$ cat src/rtl/elliptic_curve_structs.sv
// Shared curve types: affine point, the point-at-infinity encoding and the
// bucket-accumulator state enum.
package elliptic_curve_structs;

   localparam int COORD_W = 32;

   typedef struct packed {
      logic [COORD_W-1:0] x;
      logic [COORD_W-1:0] y;
   } curve_point_t;

   // All-ones coordinates never occur on a valid affine point, so they encode infinity.
   localparam curve_point_t inf_point = '{x: {COORD_W{1'b1}}, y: {COORD_W{1'b1}}};

   typedef enum logic [3:0] {
      ST_CLEAR,
      ST_IDLE,
      ST_LOAD,
      ST_CHECK,
      ST_ARM,
      ST_ADD,
      ST_WRITE,
      ST_DRAIN_RD,
      ST_DRAIN
   } bucket_state_t;

   function automatic logic pt_is_inf(input curve_point_t p);
      return p == inf_point;
   endfunction

endpackage

$ cat src/rtl/msm_bucket_store.sv
// Bucket RAM: one synchronous write port and one synchronous read port with a
// registered output that holds its value between reads.
module msm_bucket_store
   import elliptic_curve_structs::*;
#(
   parameter int NUM_BUCKETS = 16,
   parameter int IDX_W       = $clog2(NUM_BUCKETS)
) (
   input  logic               clk,
   input  logic               rd_en_i,
   input  logic [IDX_W-1:0]   rd_addr_i,
   output curve_point_t       rd_data_o,
   input  logic               wr_en_i,
   input  logic [IDX_W-1:0]   wr_addr_i,
   input  curve_point_t       wr_data_i
);

   curve_point_t mem_q [NUM_BUCKETS];
   curve_point_t rd_data_q;

   // NOTE: the array has no reset; the owner sweeps it with inf_point after every reset.
   always_ff @(posedge clk) begin
      if (wr_en_i) begin
         mem_q[wr_addr_i] <= wr_data_i;
      end
      if (rd_en_i) begin
         rd_data_q <= mem_q[rd_addr_i];
      end
   end

   assign rd_data_o = rd_data_q;

endmodule

$ cat src/rtl/msm_bucket_accumulator.sv
// MSM bucket stage: accumulates (point, bucket) pairs through an external point
// adder, screens the cases the adder cannot handle, and drains buckets on request.
module msm_bucket_accumulator
   import elliptic_curve_structs::*;
#(
   parameter int NUM_BUCKETS    = 16,
   parameter int IDX_W          = $clog2(NUM_BUCKETS),
   parameter int MAX_ADD_CYCLES = 4096
) (
   input  logic               clk,
   input  logic               Reset,
   input  logic               in_valid,
   output logic               in_ready,
   input  curve_point_t       in_point,
   input  logic [IDX_W-1:0]   in_idx,
   input  logic               drain_start,
   output logic               out_valid,
   input  logic               out_ready,
   output curve_point_t       out_point,
   output logic [IDX_W-1:0]   out_idx,
   output logic               add_reset,
   output curve_point_t       add_P,
   output curve_point_t       add_Q,
   input  logic               add_done,
   input  curve_point_t       add_R,
   output logic               err_double,
   output logic               err_timeout,
   output logic               busy
);

   localparam int                 CNT_W    = $clog2(MAX_ADD_CYCLES + 1);
   localparam logic [IDX_W-1:0]   LAST_IDX = IDX_W'(NUM_BUCKETS - 1);
   localparam logic [CNT_W-1:0]   LAST_CNT = CNT_W'(MAX_ADD_CYCLES - 1);

   bucket_state_t       state_q;
   logic [IDX_W-1:0]    ptr_q;
   logic [IDX_W-1:0]    idx_q;
   curve_point_t        q_q;
   curve_point_t        b_q;
   curve_point_t        wr_val_q;
   logic [CNT_W-1:0]    cnt_q;
   logic                add_reset_q;
   logic                out_valid_q;
   logic                err_double_q;
   logic                err_timeout_q;

   logic                rd_en_d;
   logic [IDX_W-1:0]    rd_addr_d;
   logic                wr_en_d;
   logic [IDX_W-1:0]    wr_addr_d;
   curve_point_t        wr_data_d;
   curve_point_t        rd_data;

   msm_bucket_store #(
      .NUM_BUCKETS (NUM_BUCKETS),
      .IDX_W       (IDX_W)
   ) u_store (
      .clk       (clk),
      .rd_en_i   (rd_en_d),
      .rd_addr_i (rd_addr_d),
      .rd_data_o (rd_data),
      .wr_en_i   (wr_en_d),
      .wr_addr_i (wr_addr_d),
      .wr_data_i (wr_data_d)
   );

   // NOTE: every signal gets a default before the case so no latch is inferred.
   always_comb begin
      rd_en_d   = 1'b0;
      rd_addr_d = idx_q;
      wr_en_d   = 1'b0;
      wr_addr_d = idx_q;
      wr_data_d = wr_val_q;
      case (state_q)
         ST_CLEAR: begin
            wr_en_d   = 1'b1;
            wr_addr_d = ptr_q;
            wr_data_d = inf_point;
         end
         ST_LOAD:  rd_en_d = 1'b1;
         ST_WRITE: wr_en_d = 1'b1;
         ST_DRAIN_RD: begin
            rd_en_d   = 1'b1;
            rd_addr_d = ptr_q;
         end
         ST_DRAIN: begin
            wr_en_d   = out_ready;
            wr_addr_d = ptr_q;
            wr_data_d = inf_point;
         end
         default: ;
      endcase
      // A reset in the same cycle aborts any pending writeback or drain clear.
      if (Reset) begin
         wr_en_d = 1'b0;
      end
   end

   always_ff @(posedge clk) begin
      if (Reset) begin
         state_q       <= ST_CLEAR;
         ptr_q         <= '0;
         idx_q         <= '0;
         q_q           <= inf_point;
         b_q           <= inf_point;
         wr_val_q      <= inf_point;
         cnt_q         <= '0;
         add_reset_q   <= 1'b1;
         out_valid_q   <= 1'b0;
         err_double_q  <= 1'b0;
         err_timeout_q <= 1'b0;
      end else begin
         case (state_q)
            ST_CLEAR: begin
               ptr_q <= ptr_q + 1'b1;
               if (ptr_q == LAST_IDX) begin
                  state_q <= ST_IDLE;
               end
            end
            ST_IDLE: begin
               if (drain_start) begin
                  ptr_q   <= '0;
                  state_q <= ST_DRAIN_RD;
               end else if (in_valid) begin
                  q_q     <= in_point;
                  idx_q   <= in_idx;
                  state_q <= ST_LOAD;
               end
            end
            ST_LOAD: state_q <= ST_CHECK;
            ST_CHECK: begin
               b_q <= rd_data;
               if (pt_is_inf(q_q)) begin
                  state_q <= ST_IDLE;
               end else if (pt_is_inf(rd_data)) begin
                  wr_val_q <= q_q;
                  state_q  <= ST_WRITE;
               end else if (rd_data.x == q_q.x && rd_data.y != q_q.y) begin
                  wr_val_q <= inf_point;
                  state_q  <= ST_WRITE;
               end else if (rd_data == q_q) begin
                  err_double_q <= 1'b1;
                  state_q      <= ST_IDLE;
               end else begin
                  state_q <= ST_ARM;
               end
            end
            ST_ARM: begin
               cnt_q       <= '0;
               add_reset_q <= 1'b0;
               state_q     <= ST_ADD;
            end
            ST_ADD: begin
               // Done seen in the first ADD cycle is left over from the previous add.
               if (cnt_q != '0 && add_done) begin
                  wr_val_q    <= add_R;
                  add_reset_q <= 1'b1;
                  state_q     <= ST_WRITE;
               end else if (cnt_q == LAST_CNT) begin
                  err_timeout_q <= 1'b1;
                  add_reset_q   <= 1'b1;
                  state_q       <= ST_IDLE;
               end else begin
                  cnt_q <= cnt_q + 1'b1;
               end
            end
            ST_WRITE: state_q <= ST_IDLE;
            ST_DRAIN_RD: begin
               out_valid_q <= 1'b1;
               state_q     <= ST_DRAIN;
            end
            ST_DRAIN: begin
               if (out_ready) begin
                  out_valid_q <= 1'b0;
                  ptr_q       <= ptr_q + 1'b1;
                  state_q     <= (ptr_q == LAST_IDX) ? ST_IDLE : ST_DRAIN_RD;
               end
            end
            default: state_q <= ST_CLEAR;
         endcase
      end
   end

   assign in_ready    = (state_q == ST_IDLE) && !drain_start;
   assign busy        = (state_q != ST_IDLE);
   assign out_valid   = out_valid_q;
   assign out_point   = rd_data;
   assign out_idx     = ptr_q;
   assign add_reset   = add_reset_q;
   assign add_P       = b_q;
   assign add_Q       = q_q;
   assign err_double  = err_double_q;
   assign err_timeout = err_timeout_q;

endmodule

$ cat config.mk
export PLATFORM = ihp-sg13g2
export DESIGN_NAME = msm_bucket_accumulator
export DESIGN_NICKNAME = d
export VERILOG_FILES = /design/src/rtl/elliptic_curve_structs.sv /design/src/rtl/msm_bucket_store.sv /design/src/rtl/msm_bucket_accumulator.sv
export SDC_FILE = /design/constraint.sdc
export NUM_CORES = 2
export LEC_CHECK = 0
export ABC_AREA = 1
export BUFFER_PORTS_ARGS = -buffer_cell sg13g2_buf_2
export CAP_MARGIN = 5
export CORE_ASPECT_RATIO = 0.8
export CORE_MARGIN = 20
export CORE_UTILIZATION = 59
export CTS_BUF_LIST = sg13g2_buf_8
export CTS_CLUSTER_SIZE = 8
export DETAILED_ROUTE_END_ITERATION = 10
export PLACE_DENSITY = 0.8
export SLEW_MARGIN = 25
export SYNTH_ARGS = -nofsm -noshare
export SYNTH_HDL_FRONTEND = slang
export SYNTH_SLANG_ARGS = --single-unit
export TNS_END_PERCENT = 10
$ cat constraint.sdc
create_clock -name clk -period 4.6 [get_ports clk]
set_clock_uncertainty 0.1 [all_clocks]
set_input_delay 1.15 -clock clk [delete_from_list [all_inputs] [get_ports clk]]
set_output_delay 1.15 -clock clk [all_outputs]
set_load 0.01 [all_outputs]
==> impl_metrics.tcl <==
set metrics [dict create \
    maxcap_viol_count 0 \
    fillCellCount 9942 \
    die_width_um 551 \
    grt.total_usage 0.140 \
    timing.critical_path.buf_inv 4 \
    vias_in_the_first_global_route 54700 \
    slew_viol_final 0 \
    finalHoldWorstSlack_ps 198 \
    post-place-cells 8991 \
    yosys_register_bits 1309 \
    max_slew.worst_pin.slew_ps 1230 \
    crit-reg2reg-launch "state_q[0]" \
    dr.pass1.iters 5 \
    cts_num_sinks 1309 \
    number_of_drc_violations_after_detailed_routing 0 \
    cp_max_fo 8 \
    ir_drop_mv 9.80 \
    postSynthCellCount 7224 \
    fraction_of_final_layout_cells_sized_beyond_drive_strength_1 0.0779 \
    run_status "finished with violations" \
    ctsHtreeMaxLevel 5 \
    ctsRootBufferMaster "sg13g2_buf_8" \
    placementRows 107 \
    crit_path_top_delay_cell "sg13g2_o21ai_1" \
    cts_made_buffers 213 \
    layoutNonFillerInstCount 9210 \
    dieHeight_um 449 \
    top_flip_flop_cell_by_instance_count_after_synthesis "sg13g2_dfrbpq_1" \
    cp-start-kind "flop" \
    totalWireLength_mm 277 \
    worstHoldPathType "reg2reg" \
    critical_path.top_delay_family "compound AO/OA/AOI/OAI gates" \
    whs_path_depth 2 \
    vias 54900 \
    wl_metal2_mm 122 \
    total_power_consumption_w 0.0355 \
    rr_worst_depth 13 \
    flow.area_growth_from_synthesis_pct 9.88 \
    synth.yosys.seq_area_share 0.521 \
    ctsResizeCount 0 \
    path_depth 13 \
    cp_data_required_time_ps 4850 \
    failed_checks "max-fanout violations" \
    grt_pass1_wl_mm 408 \
    leakage_nw 5200 \
    antenna-diode-count 0 \
    viasPerCell 5.96 \
    end_kind "flop" \
    dr_wl_metal3_mm 139 \
    worstSkewPairLatency_ps 490 \
    timing_hold_violations_final 0 \
    min_period_over_period 0.774 \
    reg2reg_setup_slack_ps 1040 \
    grt_antenna_before_repair 0 \
    power_density_mw_per_mm2 263 \
    postLayoutSetupSlackWorst_ps 1040 \
    post_drt_wl_per_cell_um 30.0 \
    dr_wl_metal4_mm 14.2 \
    grt_max_degree 17 \
    post_cts.repair.setup_buffers 0 \
    die_area_mm2 0.247 \
    floorplan.io_pins 340 \
    synth.lib_cells_used.distinct 34 \
    number_of_max_fanout_violations_in_the_final_report 1 \
    timing.hold.worst.start "add_P[16]" \
    netlist_area_before_placement_mm2 0.123 \
    holdPathEnd "add_P[16]" \
    pre_cts_slack_ps 1160 \
    critPathKind "reg2reg" \
    fin_crit_ps 3560 \
    numPortBuffers 339 \
    reg2reg_to "u_store.rd_data_o[22]" \
    path_cells "nand4_1 > buf_1 > o21ai_1 > buf_2 > buf_1 > buf_1 > a21oi_1 > o21ai_1 > nand3_1 > nand3_1 > nand2_1 > nand2_1 > nand2_1" \
    detailed_place_hpwl_mm 220 \
    synth_warnings 1 \
    synth_area_per_cell_um2 17.0 \
    hold_buffers 0 \
    rsz0062_at_grt "no" \
    worst_slew_margin 0.510 \
    antenna_violating_nets_post_route 0 \
    total_gr_overflow 0 \
    detailedRoute.firstIterationViolations 3580 \
    cts_tree "built" \
    ctsLongestPathBuffers 4 \
    nets 9344 \
    delay_contributed_by_the_slowest_stage_of_the_critical_path_ps 950 \
    setup_viol_count_final 0 \
    core_area_mm2 0.206 \
    path_clk_slew_ps 30 \
    gp_routability_congestion 0.623 \
    taps 0 \
    timing.setup.tns_ps 0 \
    floorplan.initialDensity 0.597 \
    maximum_operating_frequency_mhz 281 \
    worstPathArrival_ps 3820 \
]
[cell type report]
| cell class | instances | area, um^2 | area share |
|---|---|---|---|
| Tie cell | 1309 | 9500 | 0.0702 |
| Clock inverter | 2 | 12.7 | 0.0000939 |
| Multi-Input combinational cell | 4345 | 42500 | 0.314 |
| Inverter | 807 | 4410 | 0.0326 |
| Clock buffer | 217 | 5120 | 0.0378 |
| Sequential cell | 1309 | 64100 | 0.474 |
| Timing Repair Buffer | 1221 | 9590 | 0.0709 |
[kinds of logic after synthesis]
group	Yosys count	synth area share
xor+xnor	39	0.00460
other cells	1	0.0000590
simple gates	1929	0.128
mux	481	0.0709
buf+inv	1569	0.134
compound gates	1896	0.142
flops	1309	0.521
[routing by layer]
| layer | vias to the layer above | GRT usage | share of wire |
|---|---|---|---|
| Metal1 | 27400 | - | - |
| Metal2 | 25200 | 0.299 | 0.44 |
| Metal3 | 2214 | 0.258 | 0.50 |
| Metal4 | 64 | 0.00431 | 0.051 |
| Metal5 | - | 0.00135 | 0.0052 |
[tightest hold or removal path: cells and delay by family, from the launching register on]
kind                   cells  cell delay, ps
AOI/OAI and AO/OA          1              50
buffers and inverters      1              30
DFF                        1             180
[cells in the final DEF, fill, tap and decap left out, drive strengths merged]
cell type     n
nand2b       70
nor3         20
nand3       500
xnor2        22
dfrbpq     1309
nand3b        2
o21ai      1159
buf        1438
inv         809
nor2b         5
tiehi      1309
and2         20
nand4        39
a21o         25
nor4          5
a21oi       612
a22oi       100
nor2        131
mux2        481
xor2         17
nand2      1136
and3          1
[cell usage after synthesis, types with 6 or more instances]
master | n | share of area
sg13g2_a21o_1 | 25 | 0.0026
sg13g2_a21oi_1 | 607 | 0.045
sg13g2_a22oi_1 | 100 | 0.0088
sg13g2_and2_1 | 18 | 0.0013
sg13g2_buf_1 | 195 | 0.011
sg13g2_buf_16 | 38 | 0.014
sg13g2_buf_2 | 171 | 0.013
sg13g2_buf_4 | 120 | 0.014
sg13g2_buf_8 | 238 | 0.046
sg13g2_dfrbpq_1 | 1309 | 0.52
sg13g2_inv_1 | 801 | 0.035
sg13g2_mux2_1 | 481 | 0.071
sg13g2_nand2_1 | 1044 | 0.062
sg13g2_nand2_2 | 92 | 0.0081
sg13g2_nand2b_1 | 70 | 0.0052
sg13g2_nand3_1 | 500 | 0.037
sg13g2_nand4_1 | 39 | 0.0034
sg13g2_nor2_1 | 115 | 0.0068
sg13g2_nor2_2 | 16 | 0.0014
sg13g2_nor3_1 | 14 | 0.0010
sg13g2_nor3_2 | 6 | 0.00080
sg13g2_o21ai_1 | 1159 | 0.085
sg13g2_xnor2_1 | 22 | 0.0026
sg13g2_xor2_1 | 17 | 0.0020
[where the power goes]
part	internal, W	total [W]	switching [W]
sequential	0.0201	0.0215	0.00139
clock	0.00348	0.00638	0.00290
combinational	0.00317	0.00764	0.00448
[worst max path at each step]
stage	end	slack (ps)	startpoint
finish	u_store.rd_data_o[22]	1040	state_q[0]
global route	u_store.rd_data_o[22]	880	state_q[0]
CTS	u_store.rd_data_o[22]	1150	state_q[0]
detailed placement	u_store.rd_data_o[22]	1160	state_q[0]
global placement	u_store.rd_data_o[14]	1230	state_q[0]
floorplan	in_ready	2080	drain_start
[per-stage QoR]
| stage | instance area [um^2] | utilization |
|---|---|---|
| 5_1_grt | 135000 | 0.656 |
| 3_3_place_gp | 130000 | 0.631 |
| 2_1_floorplan | 133000 | - |
| 4_1_cts | 135000 | 0.656 |
| 3_5_place_dp | 130000 | 0.631 |
| 6_report | 135000 | 0.656 |
[flip-flops by register name, summed over array words and instances, names as in the netlist]
name               cells
add_P                 64
add_Q                 64
add_reset              1
cnt_q                 13
err_double             1
err_timeout            1
idx_q                  4
out_idx                4
out_valid              1
state_q                4
u_store.mem_q       1024
u_store.rd_data_o     64
wr_val_q              64
Power figures use the tool's default switching activity.
